The PDK used here is ASAP7 with modified .lib files: the timing, capacitance and power values were changed, while the .lef, .gds and wire RC files are unchanged. All results below are for the modified .lib, and differ from what the original PDK gives.

<file path="src/rtl/acc.sv">
// Registered accumulator: q accumulates d on every rising clock edge,
// wrapping modulo 2^WIDTH. ovf holds the carry-out of the latest addition
// and is not sticky. Reset is synchronous and active-low.
module acc #(
    parameter int WIDTH = 4
) (
    input  logic             clk,
    input  logic             rst,
    input  logic [WIDTH-1:0] d,
    output logic [WIDTH-1:0] q,
    output logic             ovf
);

    logic [WIDTH-1:0] acc_q;
    logic [WIDTH-1:0] acc_d;
    logic             ovf_q;
    logic             ovf_d;

    // Next sum computed one bit wider so the carry-out lands in ovf_d.
    always_comb begin
        {ovf_d, acc_d} = {1'b0, acc_q} + {1'b0, d};
    end

    // State register: reset clears both sum and carry and takes priority
    // over d; otherwise load the new sum and carry every edge.
    always_ff @(posedge clk) begin
        if (!rst) begin
            acc_q <= '0;
            ovf_q <= 1'b0;
        end else begin
            acc_q <= acc_d;
            ovf_q <= ovf_d;
        end
    end

    // Outputs come straight from the registers; no path from d.
    assign q   = acc_q;
    assign ovf = ovf_q;

endmodule

</file>
<file path="config.mk">
export PLATFORM = asap7
export DESIGN_NAME = acc
export DESIGN_NICKNAME = d
export VERILOG_FILES = /design/src/rtl/acc.sv
export SDC_FILE = /design/constraint.sdc
export NUM_CORES = 1
export LEC_CHECK = 0
export ABC_AREA = 1
export BC_NLDM_LIB_FILES = /design/modified/asap7sc7p5t_AO_RVT_FF_nldm_211120.lib /design/modified/asap7sc7p5t_INVBUF_RVT_FF_nldm_220122.lib /design/modified/asap7sc7p5t_OA_RVT_FF_nldm_211120.lib /design/modified/asap7sc7p5t_SIMPLE_RVT_FF_nldm_211120.lib /design/modified/asap7sc7p5t_SEQ_RVT_FF_nldm_220123.lib
export BUFFER_PORTS_ARGS = -buffer_cell BUFx2_ASAP7_75t_R
export CAP_MARGIN = 10
export CORE_AREA = 3 3 7.1 7.3
export CORNER = BC
export CTS_CLUSTER_DIAMETER = 10
export DETAILED_ROUTE_END_ITERATION = 16
export DIE_AREA = 0 0 10.1 10.3
export PLACE_DENSITY_LB_ADDON = 0.08
export SLEW_MARGIN = 0
export SYNTH_ARGS = -nofsm -noshare
export SYNTH_HDL_FRONTEND = slang
export SYNTH_SLANG_ARGS = --single-unit
</file>
<file path="constraint.sdc">
# times in ps, capacitances in fF
create_clock -name clk -period 110 [get_ports clk]
set_clock_uncertainty 15 [all_clocks]
set_input_delay 22 -clock clk [delete_from_list [all_inputs] [get_ports clk]]
set_output_delay 22 -clock clk [all_outputs]
set_load 2 [all_outputs]
</file>
<file path="asap7_excerpts/config.mk">
# Excerpt of asap7/config.mk
# A value set with ?= is a default, which the design's own settings replace.
export DONT_USE_CELLS          = *x1p*_ASAP7* *xp*_ASAP7*
export DONT_USE_CELLS          += SDF* ICG*
export IO_PLACER_H             ?= M4
export IO_PLACER_V             ?= M5
export MIN_ROUTING_LAYER       ?= M2
export MIN_CLK_ROUTING_LAYER   ?= M4
export MAX_ROUTING_LAYER       ?= M7
</file>
<file path="asap7_excerpts/tech.lef">
# Excerpt of asap7/lef/asap7_tech_1x_201209.lef
LAYER M1
  TYPE ROUTING ;
  DIRECTION VERTICAL ;
  PITCH 0.036 ;
  WIDTH 0.018 ;
END M1
LAYER M2
  TYPE ROUTING ;
  DIRECTION HORIZONTAL ;
  WIDTH 0.018 ;
  PITCH 0.045 0.036 ;
END M2
LAYER M3
  TYPE ROUTING ;
  DIRECTION VERTICAL ;
  PITCH 0.036 ;
  WIDTH 0.018 ;
END M3
LAYER M4
  TYPE ROUTING ;
  DIRECTION HORIZONTAL ;
  PITCH 0.048 ;
  WIDTH 0.024 ;
END M4
LAYER M5
  TYPE ROUTING ;
  DIRECTION VERTICAL ;
  PITCH 0.048 ;
  WIDTH 0.024 ;
END M5
LAYER M6
  TYPE ROUTING ;
  DIRECTION HORIZONTAL ;
  PITCH 0.064 ;
  WIDTH 0.032 ;
END M6
LAYER M7
  TYPE ROUTING ;
  DIRECTION VERTICAL ;
  PITCH 0.064 ;
  WIDTH 0.032 ;
  TYPE ROUTING ;
  DIRECTION VERTICAL ;
END M7
# Excerpt of asap7/lef/asap7sc7p5t_28_R_1x_220121a.lef
SITE asap7sc7p5t
  CLASS CORE ;
  SIZE 0.054 BY 0.270 ;
END asap7sc7p5t
</file>
<file path="asap7_excerpts/setRC.tcl">
# Excerpt of asap7/setRC.tcl
# Resistance in kohm and capacitance in fF, per um of wire. Final timing uses extracted values instead.
set_layer_rc -layer M2 -resistance 4.62311E-02 -capacitance 1.84542E-01
set_layer_rc -layer M3 -resistance 3.63251E-02 -capacitance 1.53955E-01
set_layer_rc -layer M4 -resistance 2.03083E-02 -capacitance 1.89434E-01
set_layer_rc -layer M5 -resistance 1.93005E-02 -capacitance 1.71593E-01
set_layer_rc -layer M6 -resistance 1.18619E-02 -capacitance 1.76146E-01
set_layer_rc -layer M7 -resistance 1.25311E-02 -capacitance 1.47030E-01
set_wire_rc -signal -resistance 3.23151E-02 -capacitance 1.73323E-01
set_wire_rc -clock -resistance 5.13971E-02 -capacitance 1.44549E-01
</file>
<file path="asap7_excerpts/modified/cells.lib">
/* Modified .lib (not the original ASAP7 values) */
/* An excerpt, not the whole library; the values are the modified ones that the flow read. Cells:
   for some kinds of gate, the type with the most instances after synthesis of run 1. Some cells of
   the worst setup path after layout of run 1 are included. Some of that path's arcs have their
   delay table, with only the index points near the path's slews and loads. Where several tables fit
   an arc's edges, the slowest sets its delay; tables that set no delay on this path are left out.
   The other tables are samples, cut to their first index points. Units and nominal conditions, the
   same in each file, are given once. Other cells, attributes and tables are omitted. */
/* /design/modified/asap7sc7p5t_AO_RVT_FF_nldm_211120.lib (modified) */
library (asap7sc7p5t_AO_RVT_FF_nldm_211120) {
  delay_model : table_lookup;
  capacitive_load_unit (1,ff);
  leakage_power_unit : "1pW";
  time_unit : "1ps";
  voltage_unit : "1V";
  input_threshold_pct_fall : 50;
  input_threshold_pct_rise : 50;
  nom_voltage : 0.77;
  output_threshold_pct_fall : 50;
  output_threshold_pct_rise : 50;
  slew_lower_threshold_pct_fall : 10;
  slew_lower_threshold_pct_rise : 10;
  slew_upper_threshold_pct_fall : 90;
  slew_upper_threshold_pct_rise : 90;
  lu_table_template (delay_template_7x7_x1) {
    variable_1 : input_net_transition;
    variable_2 : total_output_net_capacitance;
  }
  cell (AO21x1_ASAP7_75t_R) {
    area : 0.08748;
    leakage_power () {
      value : 82.8353;
    }
    pin (Y) {
      direction : output;
      function : "(A1 * A2) + (B)";
      max_capacitance : 46.08;
      timing () {
        related_pin : "A1";
        timing_sense : positive_unate;
        timing_type : combinational;
        cell_rise (delay_template_7x7_x1) {
          index_1 ("5, 10");
          index_2 ("0.72, 1.44");
          values ( \
            "10.5827, 12.535", \
            "11.3363, 13.2917" \
          );
        }
      }
    }
    pin (A1) {
      direction : input;
      capacitance : 0.471206;
    }
    pin (A2) {
      direction : input;
      capacitance : 0.481971;
    }
    pin (B) {
      direction : input;
      capacitance : 0.482192;
    }
  }
}
/* /design/modified/asap7sc7p5t_INVBUF_RVT_FF_nldm_220122.lib (modified) */
library (asap7sc7p5t_INVBUF_RVT_FF_nldm_211120) {
  lu_table_template (delay_template_7x7_x1) {
    variable_1 : input_net_transition;
    variable_2 : total_output_net_capacitance;
  }
  power_lut_template (power_template_7x7_x1) {
    variable_1 : input_transition_time;
    variable_2 : total_output_net_capacitance;
  }
  cell (INVx1_ASAP7_75t_R) {
    area : 0.04374;
    leakage_power () {
      value : 33.9208;
    }
    pin (Y) {
      direction : output;
      function : "!A";
      max_capacitance : 46.08;
      timing () {
        related_pin : "A";
        timing_sense : negative_unate;
        timing_type : combinational;
        cell_fall (delay_template_7x7_x1) {
          index_1 ("10, 20, 40, 80");
          index_2 ("0.72, 1.44, 2.88");
          values ( \
            "5.4967, 7.38114, 10.5738", \
            "6.9205, 9.44899, 13.3538", \
            "8.69645, 12.1055, 17.3857", \
            "10.7937, 15.3682, 22.3395" \
          );
        }
      }
      internal_power () {
        related_pin : "A";
        rise_power (power_template_7x7_x1) {
          index_1 ("5, 10, 20");
          index_2 ("0.72, 1.44");
          values ( \
            "0.134258, 0.138273", \
            "0.129267, 0.131684", \
            "0.131011, 0.131955" \
          );
        }
      }
    }
    pin (A) {
      direction : input;
      capacitance : 0.567484;
    }
  }
}
/* /design/modified/asap7sc7p5t_OA_RVT_FF_nldm_211120.lib (modified) */
library (asap7sc7p5t_OA_RVT_FF_nldm_211120) {
  lu_table_template (delay_template_7x7_x1) {
    variable_1 : input_net_transition;
    variable_2 : total_output_net_capacitance;
  }
  cell (OAI21x1_ASAP7_75t_R) {
    area : 0.11664;
    leakage_power () {
      value : 69.5967;
    }
    pin (Y) {
      direction : output;
      function : "(!A1 * !A2) + (!B)";
      max_capacitance : 46.08;
      timing () {
        related_pin : "A1";
        timing_sense : negative_unate;
        timing_type : combinational;
        cell_rise (delay_template_7x7_x1) {
          index_1 ("5, 10");
          index_2 ("0.72, 1.44, 2.88");
          values ( \
            "6.02304, 7.53663, 10.4651", \
            "7.21232, 8.70217, 11.6396" \
          );
        }
      }
    }
    pin (A1) {
      direction : input;
      capacitance : 0.904623;
    }
    pin (A2) {
      direction : input;
      capacitance : 0.787612;
    }
    pin (B) {
      direction : input;
      capacitance : 1.00659;
    }
  }
}
/* /design/modified/asap7sc7p5t_SIMPLE_RVT_FF_nldm_211120.lib (modified) */
library (asap7sc7p5t_SIMPLE_RVT_FF_nldm_250407) {
  lu_table_template (delay_template_7x7) {
    variable_1 : input_net_transition;
    variable_2 : total_output_net_capacitance;
  }
  power_lut_template (power_template_7x7) {
    variable_1 : input_transition_time;
    variable_2 : total_output_net_capacitance;
  }
  cell (AND2x4_ASAP7_75t_R) {
    area : 0.1458;
    cell_leakage_power : 144.399;
    leakage_power () {
      value : 144.399;
    }
    pin (Y) {
      direction : output;
      function : "(A * B)";
      max_capacitance : 184.32;
    }
    pin (A) {
      direction : input;
      capacitance : 0.846218;
    }
    pin (B) {
      direction : input;
      capacitance : 0.815475;
    }
  }
  cell (AND3x1_ASAP7_75t_R) {
    area : 0.08748;
    pin (Y) {
      direction : output;
      function : "(A * B * C)";
      max_capacitance : 46.08;
      timing () {
        related_pin : "C";
        timing_sense : positive_unate;
        timing_type : combinational;
        cell_rise (delay_template_7x7) {
          index_1 ("10, 20");
          index_2 ("0.72, 1.44");
          values ( \
            "11.9287, 13.6709", \
            "12.7317, 14.4798" \
          );
        }
      }
    }
    pin (A) {
      direction : input;
      capacitance : 0.489991;
    }
    pin (B) {
      direction : input;
      capacitance : 0.459335;
    }
    pin (C) {
      direction : input;
      capacitance : 0.484063;
    }
  }
  cell (FAx1_ASAP7_75t_R) {
    area : 0.20412;
    cell_leakage_power : 161.427;
    leakage_power () {
      value : 161.427;
    }
    pin (CON) {
      direction : output;
      function : "(!A * !B) + (!A * !CI) + (!B * !CI)";
      max_capacitance : 46.08;
      timing () {
        related_pin : "CI";
        timing_sense : negative_unate;
        timing_type : combinational;
        when : "(!A * B)";
        cell_rise (delay_template_7x7) {
          index_1 ("5, 10");
          index_2 ("0.72, 1.44, 2.88");
          values ( \
            "12.2621, 15.7949, 22.6847", \
            "13.5592, 17.1148, 24.0541" \
          );
        }
      }
    }
    pin (SN) {
      direction : output;
      function : "(A * B * !CI) + (A * !B * CI) + (!A * B * CI) + (!A * !B * !CI)";
      max_capacitance : 46.08;
    }
    pin (A) {
      direction : input;
      capacitance : 1.92068;
    }
    pin (B) {
      direction : input;
      capacitance : 2.10746;
    }
    pin (CI) {
      direction : input;
      capacitance : 1.55221;
    }
  }
  cell (NAND2x1_ASAP7_75t_R) {
    area : 0.08748;
    cell_leakage_power : 70.8321;
    leakage_power () {
      value : 70.8321;
    }
    pin (Y) {
      direction : output;
      function : "(!A) + (!B)";
      max_capacitance : 46.08;
    }
    pin (A) {
      direction : input;
      capacitance : 1.08977;
    }
    pin (B) {
      direction : input;
      capacitance : 1.09136;
    }
  }
  cell (NAND3x1_ASAP7_75t_R) {
    area : 0.16038;
    pin (Y) {
      direction : output;
      function : "(!A) + (!B) + (!C)";
      max_capacitance : 46.08;
      timing () {
        related_pin : "C";
        timing_sense : negative_unate;
        timing_type : combinational;
        cell_rise (delay_template_7x7) {
          index_1 ("5, 10, 20, 40");
          index_2 ("0.72, 1.44, 2.88");
          values ( \
            "7.5092, 8.92184, 11.6631", \
            "8.62645, 10.0454, 12.8023", \
            "10.9589, 12.4078, 15.1719", \
            "14.7071, 16.5469, 19.8144" \
          );
        }
      }
    }
    pin (A) {
      direction : input;
      capacitance : 1.43489;
    }
    pin (B) {
      direction : input;
      capacitance : 1.39578;
    }
    pin (C) {
      direction : input;
      capacitance : 1.34674;
    }
  }
  cell (NOR2x1_ASAP7_75t_R) {
    area : 0.08748;
    cell_leakage_power : 46.3316;
    leakage_power () {
      value : 46.3316;
    }
    pin (Y) {
      direction : output;
      function : "(!A * !B)";
      max_capacitance : 46.08;
      internal_power () {
        related_pin : "B";
        rise_power (power_template_7x7) {
          index_1 ("5, 10, 20");
          index_2 ("0.72, 1.44");
          values ( \
            "0.402116, 0.411409", \
            "0.391784, 0.399491", \
            "0.389958, 0.393869" \
          );
        }
      }
    }
    pin (A) {
      direction : input;
      capacitance : 1.05676;
    }
    pin (B) {
      direction : input;
      capacitance : 1.07106;
    }
  }
  cell (NOR2x2_ASAP7_75t_R) {
    area : 0.1458;
    pin (Y) {
      direction : output;
      function : "(!A * !B)";
      max_capacitance : 92.16;
      timing () {
        related_pin : "A";
        timing_sense : negative_unate;
        timing_type : combinational;
        cell_fall (delay_template_7x7) {
          index_1 ("5, 10, 20");
          index_2 ("1.44, 2.88");
          values ( \
            "4.85285, 6.11248", \
            "5.91266, 7.18515", \
            "7.50092, 9.114" \
          );
        }
      }
    }
    pin (A) {
      direction : input;
      capacitance : 2.04506;
    }
    pin (B) {
      direction : input;
      capacitance : 2.15978;
    }
  }
  cell (XNOR2x2_ASAP7_75t_R) {
    area : 0.16038;
    cell_leakage_power : 203.762;
    leakage_power () {
      value : 203.762;
    }
    pin (Y) {
      direction : output;
      function : "(A * B) + (!A * !B)";
      max_capacitance : 92.16;
      timing () {
        related_pin : "A";
        timing_sense : non_unate;
        timing_type : combinational;
        cell_rise (delay_template_7x7) {
          index_1 ("5, 10, 20");
          index_2 ("1.44, 2.88");
          values ( \
            "16.5882, 18.4022", \
            "17.5126, 19.3308", \
            "19.1303, 20.9462" \
          );
        }
      }
    }
    pin (A) {
      direction : input;
      capacitance : 0.779213;
    }
    pin (B) {
      direction : input;
      capacitance : 0.730325;
    }
  }
}
/* /design/modified/asap7sc7p5t_SEQ_RVT_FF_nldm_220123.lib (modified) */
library (asap7sc7p5t_SEQ_RVT_FF_nldm_220123) {
  lu_table_template (delay_template_7x7) {
    variable_1 : input_net_transition;
    variable_2 : total_output_net_capacitance;
  }
  power_lut_template (passive_power_template_7x1) {
    variable_1 : input_transition_time;
  }
  cell (DFFHQNx1_ASAP7_75t_R) {
    area : 0.2916;
    leakage_power () {
      value : 150.698;
    }
    pin (QN) {
      direction : output;
      function : "IQN";
      max_capacitance : 46.08;
      timing () {
        related_pin : "CLK";
        timing_sense : non_unate;
        timing_type : rising_edge;
        cell_rise (delay_template_7x7) {
          index_1 ("5, 10, 20");
          index_2 ("2.88, 5.76");
          values ( \
            "25.9451, 31.5062", \
            "26.884, 32.4577", \
            "28.4691, 34.0312" \
          );
        }
      }
    }
    pin (CLK) {
      direction : input;
      capacitance : 0.454149;
      internal_power () {
        when : "(!D * !QN)";
        fall_power (passive_power_template_7x1) {
          index_1 ("5, 10");
          values ( \
            "0.664244, 0.658882" \
          );
        }
      }
    }
    pin (D) {
      direction : input;
      capacitance : 0.540574;
    }
    ff (IQN,IQNN) {
      clocked_on : "CLK";
      next_state : "!D";
    }
  }
}
</file>
(results with the modified .lib)
# After elaboration in Yosys (flattened, before gate mapping)
# Index checks and enable logic that the tools add are counted.
dict set report op_classes {
  n_addsub 1
  mul 0
  div 0
  n_lt_le_gt_ge 0
  eq_ne 0
  shift 0
  mux 0
  bitwise_logic 0
  n_reduce_logical 0
}
# operator n
set op_table {}
lappend op_table {{$add 4x4->5} 1}
dict set report totals {
  reg_bits 5
  latchBits 0
  ramBits 0
  mem_bits_ro 0
  in_bits 6
  output_inout_bits 5
  word_cells 3
  n_memories 0
}

# Depth between registers and ports, before layout
# Gate-level depths: netlist of run 1.
dict set report logic_depth {
  depth_word 1
  ltp_mapped 6
  mapped_depth_nobuf 6
}

# Worst setup path before layout of run 1
# OpenSTA, ideal clock, no wires.
dict set report synth_path {
  kind {register -> register}
  startpoint {register acc_q[1], in the netlist q[1]}
  endpoint {register acc_q[2], in the netlist q[2]}
  setup_ps 9.1
  arrival_ps 89.5
  required_time_ps 85.9
  path_slack_ps -3.6
  stages_incl_launch_ff 6
  path_buffers 0
  period_less_slack_ps 113.6
  cell_sequence {DFFHQNx1 INVx1 FAx1 INVx1 NAND3x1 AND3x1}
}
dict set report synth_via {
  elab_chain_cells 1
}
# item line_no
set synth_rtl {}
lappend synth_rtl {{from (decl)} 14} ;# logic [WIDTH-1:0] acc_q;
lappend synth_rtl {{from (signal assigned)} 28} ;# acc_q <= '0;
lappend synth_rtl {{from (signal assigned)} 31} ;# acc_q <= acc_d;
lappend synth_rtl {{$add 4x4->5} 21} ;# {ovf_d, acc_d} = {1'b0, acc_q} + {1'b0, d};
# Every way passes these cells.
# A chain may end at the register's enable or synchronous reset.

# Final worst setup path of run 1
dict set report layout_path {
  startpoint {register acc_q[0], in the netlist q[0]}
  endpoint {register acc_q[2], in the netlist q[2]}
}
# The elaborated chain is that of the path after synthesis.

# The excerpt's cells in the synthesized netlist of run 1
# cell_type n area_um2
set synth_cells_by_type {}
lappend synth_cells_by_type {INVx1 8 0.350}
lappend synth_cells_by_type {DFFHQNx1 5 1.458}
lappend synth_cells_by_type {NOR2x1 4 0.350}
lappend synth_cells_by_type {AO21x1 3 0.262}
lappend synth_cells_by_type {NAND2x1 3 0.262}
lappend synth_cells_by_type {NOR2x2 2 0.292}
lappend synth_cells_by_type {OAI21x1 2 0.233}
lappend synth_cells_by_type {FAx1 1 0.204}
lappend synth_cells_by_type {NAND3x1 1 0.160}
lappend synth_cells_by_type {XNOR2x2 1 0.160}
lappend synth_cells_by_type {AND2x4 1 0.146}
lappend synth_cells_by_type {AND3x1 1 0.087}
lappend synth_cells_by_type {{other types (6)} 6 0.583}
lappend synth_cells_by_type {{all cells} 38 4.549}

# Cell delays on the worst setup path of the routed design of run 1
# Loads are pin plus wire capacitance. Wire resistance can move a delay away from a plain table lookup.
dict set report layout_launch {
  kind {register -> register}
  launch_clk_at_ps 13.0
}
# cell_type pins edge_in_out wire_delay_in_ps input_slew_ps load_cap_fF arc_delay_ps out_arrival_ps
set layout_arcs {}
lappend layout_arcs {DFFHQNx1 {CLK to QN} {rise to rise} 0.0 4.6 3.19 26.4 39.4}
lappend layout_arcs {NOR2x2 {A to Y} {rise to fall} 0.2 17.2 2.32 7.9 47.5}
lappend layout_arcs {FAx1 {CI to CON} {fall to rise} 0.1 8.6 0.68 13.0 60.7}
lappend layout_arcs {INVx1 {A to Y} {rise to fall} 0.1 22.2 1.92 11.0 71.7}
lappend layout_arcs {NAND3x1 {C to Y} {fall to rise} 0.2 14.0 1.30 10.7 82.6}
lappend layout_arcs {AND3x1 {C to Y} {rise to rise} 0.1 12.6 0.64 11.9 94.6}
dict set report layout_capture {
  arrival_ps 94.7
  required_time_ps 101.1
  path_slack_ps 6.5
}

(results with the modified .lib)
==> qor.txt, run 1 <==
Starting Density: 27.7%
Die Y: 10.3 um
Clock share of power: 29.2%
Leading cell types by count after synthesis: INVx1, DFFHQNx1, NOR2x1, AO21x1, NAND2x1
Worst EP required: 101 ps
YS warnings: 1
Peak VDD IR: 6.50 mV
Die footprint: 104 um2
Via count: 320
Synth async-reset ratio: 0%
Hold-fix buffers, CTS: 0
Crit Path Max Fanout: 3
Stages on worst setup path: 5
Via density: 3.76
Clk slew on worst S/H paths: 5 ps
Critical path's top delay family: simple AND/OR/NAND/NOR gates
Worst-Skew Late Latency: 13 ps
XOR/XNOR Fraction of Synth Area: 3.53%
Die X: 10.1 um
Count leader, synth: INVx1
Remaining antenna violation count after routing: 0
Final WL: 92 um
Fin crit share: 94.1%
CP Launch Point: q[0]
Synth area leader: DFFHQNx1
Final nets: 63
GRT Overall Usage: 1.30%
Final number of setup-violating endpoints: 0
H-tree Lvls: 1
Root buffer cell: BUFx2
Post-synth cell types: 18
Crit. End Element: flip-flop
Largest cells by area after synthesis: DFFHQNx1, INVx1, NOR2x1, NOR2x2, AO21x1
Switching power: 0.0786 mW
FP Rows: 15
Cell Area, Synth: 4.55 um2
Setup TNS: 0 ps
Post-synthesis adder-cell area fraction: 4.49%
FF-to-FF path depth: 5
Status: finished clean
Static leakage: 3.60 nW
WL/cell: 1.08 um
Compound-gate portion of the synthesized area: 15.7%
CP Cell Sequence: NOR2x2, FAx1, INVx1, NAND3x1, AND3x1
Hold Path Depth: 2
Pwr/cell area: 35,300 nW/um2
Mapped Avg Cell Area: 0.120 um2
Postcts setup bufs: 0
Largest family of logic cells by synthesized area: simple AND/OR/NAND/NOR gates
Largest net degree at the start of global routing: 5
Yosys reg bits: 5
HPWL after DPL: 85.6 um
Post-route DRC: 0
Hold Crit Class: in -> reg
Pwr Total: 0.237 mW
P&R area growth vs syn: 47.8%
Share of power burned in registers: 35.1%
Peak per-stage delay on the critical path: 26 ps
Count of pins over their slew limit: 0
Syn Nets: 45
Vias in the first global route: 369
1st-pass router iterations: 2
Final hold violations: 0
RSZ-0062 raised after global routing: no
GR Overflow Total: 0
N_diodes: 0
F_max: 9.66 GHz
Syn Inst Count: 38
CTS sink cnt: 5
Crit path arrival time: 95 ps
Fillers: 101
TritonCTS clock tree: done
IO buf count: 10
Top FF cell, synth: DFFHQNx1
Comb pwr share: 35.7%
Post-layout min period: 104 ps
Resize count post-CTS: 0
Worst reg2reg path startpoint: q[0]
TritonCTS Buffers: 3
Worst Path Class, Setup: reg -> reg
Ports: 11
Initial detailed-routing violation count: 5
Post-synth top area share: 32.1%
Switching share of power: 33.2%
Worst hold start: rst
First-pass GRT wire length: 160 um
Max clock buf depth: 2
Startpoint class of the critical path: flip-flop
CP Buf/Inv Count: 1
Power Internal: 0.159 mW
Max-Cap Viols: 0
Crit-path slowest cell: DFFHQNx1
Sequential element share of the synthesized area: 32.1%
Share of layout cells above drive strength 1: 49.1%
Simple-gate portion of the synthesized area: 31.7%
Slew headroom: 91.1%
Placer's final routability congestion estimate: 0.466
Core Region: 16.4 um2
Hold slack: 1.21 ps
Worst-Margin Slew: 28.5 ps
==> placed cells by master (no fill, tap or decap) <==
cell,count
OAI21x1,2
AND2x4,1
NAND3x1,1
INVx4,1
NAND2x1,3
FAx1,1
AND3x1,1
NOR2x2,2
OA21x2,1
AO21x1,3
BUFx2,14
NOR2x1,4
INVx1,7
INVx2,2
AOI21x1,1
BUFx3,3
NAND2x2,1
INVx3,1
DFFHQNx1,5
XNOR2x2,1
==> metrics by stage <==
stage | setup slack, ps | cell area (um2) | util, % | cells
2_1_floorplan | 2.22 | 4.56 | - | 38
3_3_place_gp | 0.592 | 6.43 | 39.2 | 81
3_5_place_dp | -0.567 | 6.43 | 39.2 | 81
4_1_cts | 5.39 | 6.72 | 41.0 | 85
5_1_grt | 2.97 | 6.72 | 41.0 | 85
6_report | 6.47 | 6.72 | 41.0 | 85
==> layout make-up <==
type	count	area [um2]	share of cell area [%]
flip-flops and latches	5	1.46	21.7
well taps	30	0.875	13.0
multi-input cells	22	2.52	37.5
repair buffers	13	0.991	14.8
clock buffers	4	0.292	4.34
inverters	11	0.583	8.68
==> power by group through the flow <==
| stage | clock network (mW) | logic [mW] | registers [mW] |
|---|---|---|---|
| final | 0.0692 | 0.0847 | 0.0833 |
| after CTS | 0.0704 | 0.0867 | 0.0834 |
| after global placement | 0 | 0.0855 | 0.0839 |
| after global routing | 0.0743 | 0.0901 | 0.0840 |
| after detailed placement | 0 | 0.0864 | 0.0841 |
| after floorplan | 0 | 0.0603 | 0.0847 |
==> metal layers <==
| metal | part of all wire (%) | global-route usage (%) | routed length (um) | vias up |
|---|---|---|---|---|
| M1 | - | - | - | 143 |
| M5 | 7.6 | 0.874 | 7 | 0 |
| M4 | 15 | 1.45 | 14 | 10 |
| M3 | 42 | 2.21 | 39 | 14 |
| M6 | 0 | 0 | 0 | 0 |
| M7 | 0 | 0 | 0 | - |
| M2 | 34 | 2.01 | 31 | 153 |
==> worst paths after layout <==
check,end,slack [ps]
min,q[2],1
min reg2reg,ovf,19
max,q[2],6
max reg2reg,q[2],6
==> registers in the layout (all words and copies together), names as in the netlist <==
register	cells
ovf	1
q	4
==> cells by family after synthesis <==
| logic type | Yosys count |
|---|---|
| simple gates | 13 |
| compound gates | 7 |
| buf+inv | 11 |
| fa+ha+maj | 1 |
| flops | 5 |
| xor+xnor | 1 |
(Power assumes the default switching activity.)
==> run 2: changes to the inputs <==
Clock period 110 ps to 125 ps, I/O delays scaled along.
(results with the modified .lib)
==> run 2 against run 1 <==
Fmax down 6.7%. Sequential cell count unchanged. Die area unchanged. Non-clock buffer count down 3. Sequential share of layout area up 0.93 points. Critical endpoint unchanged. Largest power group is now sequential cells.
==> qor.txt, run 2 (same netlist as run 1, synthesis figures left out) <==
Initial detailed-routing violation count: 9 (+4)
Die X: 10.1 um (unchanged)
Worst EP required: 116 ps (+15 ps)
Fin crit share: 88.7% (-5.4 points)
Final nets: 60 (-4.8%)
Resize count post-CTS: 0 (unchanged)
Final WL: 91 um (-1.1%)
Share of layout cells above drive strength 1: 44.2% (-4.9 points)
Worst hold start: rst
Starting Density: 27.7% (unchanged)
Power Internal: 0.136 mW (-15%)
Max-Cap Viols: 0 (unchanged)
Wire length on M4: 15 um (+7.1%)
H-tree Lvls: 1 (unchanged)
Vias in the first global route: 373 (+1.1%)
RSZ-0062 raised after global routing: no
Routed wl M3: 39 um (unchanged)
Status: finished clean
Startpoint class of the critical path: flip-flop
Placer's final routability congestion estimate: 0.472 (+1.4%)
FP Rows: 15 (unchanged)
Crit. End Element: flip-flop
WL/cell: 1.11 um (+2.5%)
Worst-Margin Slew: 27.9 ps (-0.579 ps)
1st-pass router iterations: 2 (unchanged)
Wl on M2: 27 um (-13%)
CTS sink cnt: 5 (unchanged)
GR Overflow Total: 0 (unchanged)
Largest net degree at the start of global routing: 5 (unchanged)
Crit path arrival time: 102 ps (+7 ps)
Core Region: 16.4 um2 (unchanged)
Hold-fix buffers, CTS: 0 (unchanged)
Hold Crit Class: in -> reg
Post-route DRC: 0 (unchanged)
Postcts setup bufs: 0 (unchanged)
N_diodes: 0 (unchanged)
Switching share of power: 33.1% (-0.074 points)
Worst reg2reg path startpoint: q[1]
First-pass GRT wire length: 163 um (+1.9%)
Fillers: 100 (-0.99%)
Worst Path Class, Setup: reg -> reg
Commonest non-fill, non-tap cell in the layout: BUFx2
Clk slew on worst S/H paths: 5 ps (about the same)
IO buf count: 10 (unchanged)
Clock share of power: 29.7% (+0.5 points)
Root buffer cell: BUFx2
Comb pwr share: 33.8% (-1.9 points)
Fin worst setup slack: 14.1 ps (+7.59 ps)
GRT Overall Usage: 1.32% (+0.013 points)
P&R area growth vs syn: 41.7%
Ports: 11 (unchanged)
Peak VDD IR: 5.00 mV (-23%)
Via density: 3.79 (+0.74%)
TritonCTS clock tree: done
Setup TNS: 0 ps (unchanged)
Die footprint: 104 um2 (unchanged)
Remaining antenna violation count after routing: 0 (unchanged)
Pwr/cell area: 31,400 nW/um2 (-11%)
Count of pins over their slew limit: 0 (unchanged)
HPWL after DPL: 86.2 um (+0.70%)
Worst-Skew Late Latency: 13 ps (about the same)
Final number of setup-violating endpoints: 0 (unchanged)
TritonCTS Buffers: 3 (unchanged)
Max reg flops: 4 (unchanged)
DR top layer: M5
Most frequent cells in the layout: BUFx2, INVx1, DFFHQNx1
Multi-input logic area: 2.52 um2 (unchanged)
Max clock buf depth: 2 (unchanged)
Share of power burned in registers: 36.6% (+1.5 points)
F_max: 9.01 GHz (-6.7%)
Final hold violations: 0 (unchanged)
Place WS: 9.56 ps (+10.1 ps)
Via count: 311 (-2.8%)
Static leakage: 3.33 nW (-7.4%)
Crit Path Max Fanout: 3 (unchanged)
Slew headroom: 91.3% (+0.18 points)
Storage element area: 1.46 um2 (unchanged)
Post-layout min period: 111 ps (+7.41 ps)
Die Y: 10.3 um (unchanged)
Switching power: 0.0670 mW (-15%)
CP Launch Point: q[1]
==> run 2: cell types whose count changed in the layout (fill, tap and decap cells not counted) <==
cell | previous run | this run
BUFx3 | 3 | 0
INVx1 | 7 | 8
INVx2 | 2 | 1
==> run 2: cell type report <==
| class | count | area share (%) |
|---|---|---|
| clock buffer | 4 | 4.52 |
| multi-input combinational | 22 | 39.1 |
| timing repair buffer | 10 | 11.3 |
| tap | 30 | 13.6 |
| sequential | 5 | 22.6 |
| inverter | 11 | 8.82 |
==> run 2: worst paths after layout <==
kind / depth (start not counted) / end / slack, ps
worst max-delay path: 5 / q[2] / 14
worst min-delay path: 2 / q[2] / 4
worst max register to register: 5 / q[2] / 14
worst min register to register: 2 / q[0] / 16
==> run 2: power groups by stage <==
stage | Sequential (mW) | Clock [mW] | Combinational (mW)
after floorplan | 0.0742 | 0 | 0.0530
after detailed placement | 0.0748 | 0 | 0.0699
after global routing | 0.0747 | 0.0643 | 0.0735
final | 0.0741 | 0.0601 | 0.0684
after global placement | 0.0745 | 0 | 0.0691
after CTS | 0.0742 | 0.0615 | 0.0701
==> run 2: routing by layer <==
| metal | track usage [%] | vias up |
|---|---|---|
| M7 | 0 | - |
| M6 | 0 | 0 |
| M5 | 0.988 | 0 |
| M4 | 1.57 | 9 |
| M3 | 2.13 | 15 |
| M2 | 1.98 | 150 |
| M1 | - | 137 |
==> run 2: metrics by stage <==
| step | area (um2) | power [mW] | util, % | hold WS, ps | cells |
|---|---|---|---|---|---|
| floorplan | 4.55 | 0.127 | - | 10.3 | 38 |
| global placement | 6.15 | 0.144 | 37.5 | 15.7 | 78 |
| detailed placement | 6.15 | 0.145 | 37.5 | 16.2 | 78 |
| CTS | 6.44 | 0.206 | 39.3 | 4.01 | 82 |
| global route | 6.44 | 0.212 | 39.3 | 4.21 | 82 |
| finish | 6.44 | 0.203 | 39.3 | 4.22 | 82 |
==> run 2: critical path: stages (launching register included) <==
cell and delay, ps:
DFFHQNx1 26, INVx1 12, FAx1 16, INVx1 11, NAND3x1 12, AND3x1 12
==> run 3: changes to the inputs <==
Settings changed: CORE_AREA 3 3 7.1 7.3 to 1 1 5.1 5.3, DIE_AREA 0 0 10.1 10.3 to 0 0 6.1 6.3, PLACE_DENSITY set to 0.57, PLACE_DENSITY_LB_ADDON 0.08 to unset.
(results with the modified .lib)
==> run 3 against run 2 <==
Core utilization stayed put. Die area is 63% lower. Count of clock-buffer cells in the layout unchanged. Critical path depth did not move. Worst hold slack worse by 0.069 ps. Fmax is 0.30% higher. Sequential cell count unchanged. Wire length fell by 34%. Critical endpoint unchanged.
==> qor.txt, run 3 (same netlist as run 1, synthesis figures left out) <==
Status: finished clean
Count of pins over their slew limit: 0 (unchanged)
Core Region: 16.4 um2 (unchanged)
Clock share of power: 29.8% (about the same)
FP Rows: 15 (unchanged)
Die X: 6.10 um (-40%)
Critical path's top delay family: flip-flops
TritonCTS Buffers: 3 (unchanged)
Util after Layout: 39.3% (unchanged)
Max clock buf depth: 2 (unchanged)
Crit path arrival time: 101 ps (about the same)
Starting Density: 27.7% (unchanged)
Max reg flops: 4 (unchanged)
Pwr Total: 0.202 mW (-0.40%)
Post-route DRC: 0 (unchanged)
Max-Cap Viols: 0 (unchanged)
Via density: 3.73 (-1.6%)
GRT Overall Usage: 2.42% (+1.1 points)
Stages on worst setup path: 5 (unchanged)
Final WL: 60 um (-34%)
Crit path top cell by count: INVx1
Crit. End Element: flip-flop
Worst Path Class, Setup: reg -> reg
Fin worst setup slack: 14.4 ps (+0.330 ps)
GR Overflow Total: 0 (unchanged)
Setup TNS: 0 ps (unchanged)
Hold Crit Class: in -> reg
CP Buf/Inv Count: 2 (unchanged)
Root buffer cell: BUFx2
Placer's final routability congestion estimate: 0.463 (-1.9%)
CP Cell Sequence: INVx1, FAx1, INVx1, NAND3x1, AND3x1
Static leakage: 3.33 nW (unchanged)
IO buf count: 10 (unchanged)
1st-pass router iterations: 2 (unchanged)
Hold slack: 4.15 ps (-0.0691 ps)
Final number of setup-violating endpoints: 0 (unchanged)
Via count: 306 (-1.6%)
Comb pwr share: 33.5% (-0.3 points)
CTS sink cnt: 5 (unchanged)
Wl on M2: 21 um (-22%)
Fillers: 97 (-3.0%)
Power Internal: 0.136 mW (about the same)
Worst-Margin Slew: 28.4 ps (+0.464 ps)
Ports: 11 (unchanged)
Most frequent cells in the layout: BUFx2, INVx1, DFFHQNx1
Clk slew on worst S/H paths: 5 ps (about the same)
Vias in the first global route: 310 (-17%)
Share of layout cells above drive strength 1: 44.2% (unchanged)
Peak per-stage delay on the critical path: 26 ps (about the same)
Crit-path slowest cell: DFFHQNx1
TritonCTS clock tree: done
Pwr/cell area: 31,300 nW/um2 (-0.40%)
Worst-Skew Late Latency: 13 ps (about the same)
Switching power: 0.0662 mW (-1.2%)
Commonest non-fill, non-tap cell in the layout: BUFx2
Final nets: 60 (unchanged)
RSZ-0062 raised after global routing: no
Hold Path Depth: 2 (unchanged)
P&R area growth vs syn: 41.7% (unchanged)
Postcts setup bufs: 0 (unchanged)
Remaining antenna violation count after routing: 0 (unchanged)
HPWL after DPL: 57 um (-34%)
Worst EP required: 116 ps (about the same)
Crit Path Max Fanout: 3 (unchanged)
Slew headroom: 91.1% (-0.14 points)
Wire length on M4: 8 um (-47%)
Die footprint: 38.4 um2 (-63%)
Post-layout min period: 111 ps (-0.330 ps)
Initial detailed-routing violation count: 1 (-8)
Final hold violations: 0 (unchanged)
First-pass GRT wire length: 108 um (-34%)
F_max: 9.04 GHz (+0.30%)
Final instance area: 6.44 um2 (unchanged)
Die Y: 6.30 um (-39%)
Startpoint class of the critical path: flip-flop
Resize count post-CTS: 0 (unchanged)
FF-to-FF path depth: 5 (unchanged)
Routed wl M3: 26 um (-33%)
Post-DP Area: 6.15 um2 (unchanged)
Peak VDD IR: 4.88 mV (-2.5%)
Placed Cells: 78 (unchanged)
Fin crit share: 88.5% (-0.26 points)
Filler-free cell count of the finished design: 82 (unchanged)
H-tree Lvls: 1 (unchanged)
Hold-fix buffers, CTS: 0 (unchanged)
N_diodes: 0 (unchanged)
Switching share of power: 32.8% (-0.26 points)
WL/cell: 0.732 um (-34%)
Place WS: 9.68 ps (+0.123 ps)
Largest net degree at the start of global routing: 5 (unchanged)
Share of power burned in registers: 36.7% (about the same)
[run 3: layer usage]
metal | GRT usage [%] | share of wire (%)
M3 | 3.74 | 43
M4 | 2.41 | 13
M6 | 0 | 0
M2 | 4.20 | 35
M5 | 1.96 | 6.7
M7 | 0 | 0
[run 3: worst paths after layout]
kind,startpoint,end,slack [ps]
worst min-delay path,rst,q[2],4
worst max-delay path,q[1],q[2],14
worst min register to register,q[0],q[0],16
worst max register to register,q[1],q[2],14
[run 3: final cells by class]
class	count	area (um2)	share of cell area, %
multi-input combinational	22	2.52	39.1
clock buffer	4	0.292	4.52
tap	30	0.875	13.6
sequential	5	1.46	22.6
inverter	11	0.569	8.82
timing repair buffer	10	0.729	11.3
[run 3: power groups by stage]
stage                     logic [mW]  registers [mW]  clock network, mW
after CTS                     0.0687          0.0741             0.0608
after global routing          0.0713          0.0745             0.0646
after global placement        0.0683          0.0746                  0
final                         0.0676          0.0739             0.0602
after floorplan               0.0530          0.0742                  0
after detailed placement      0.0685          0.0747                  0
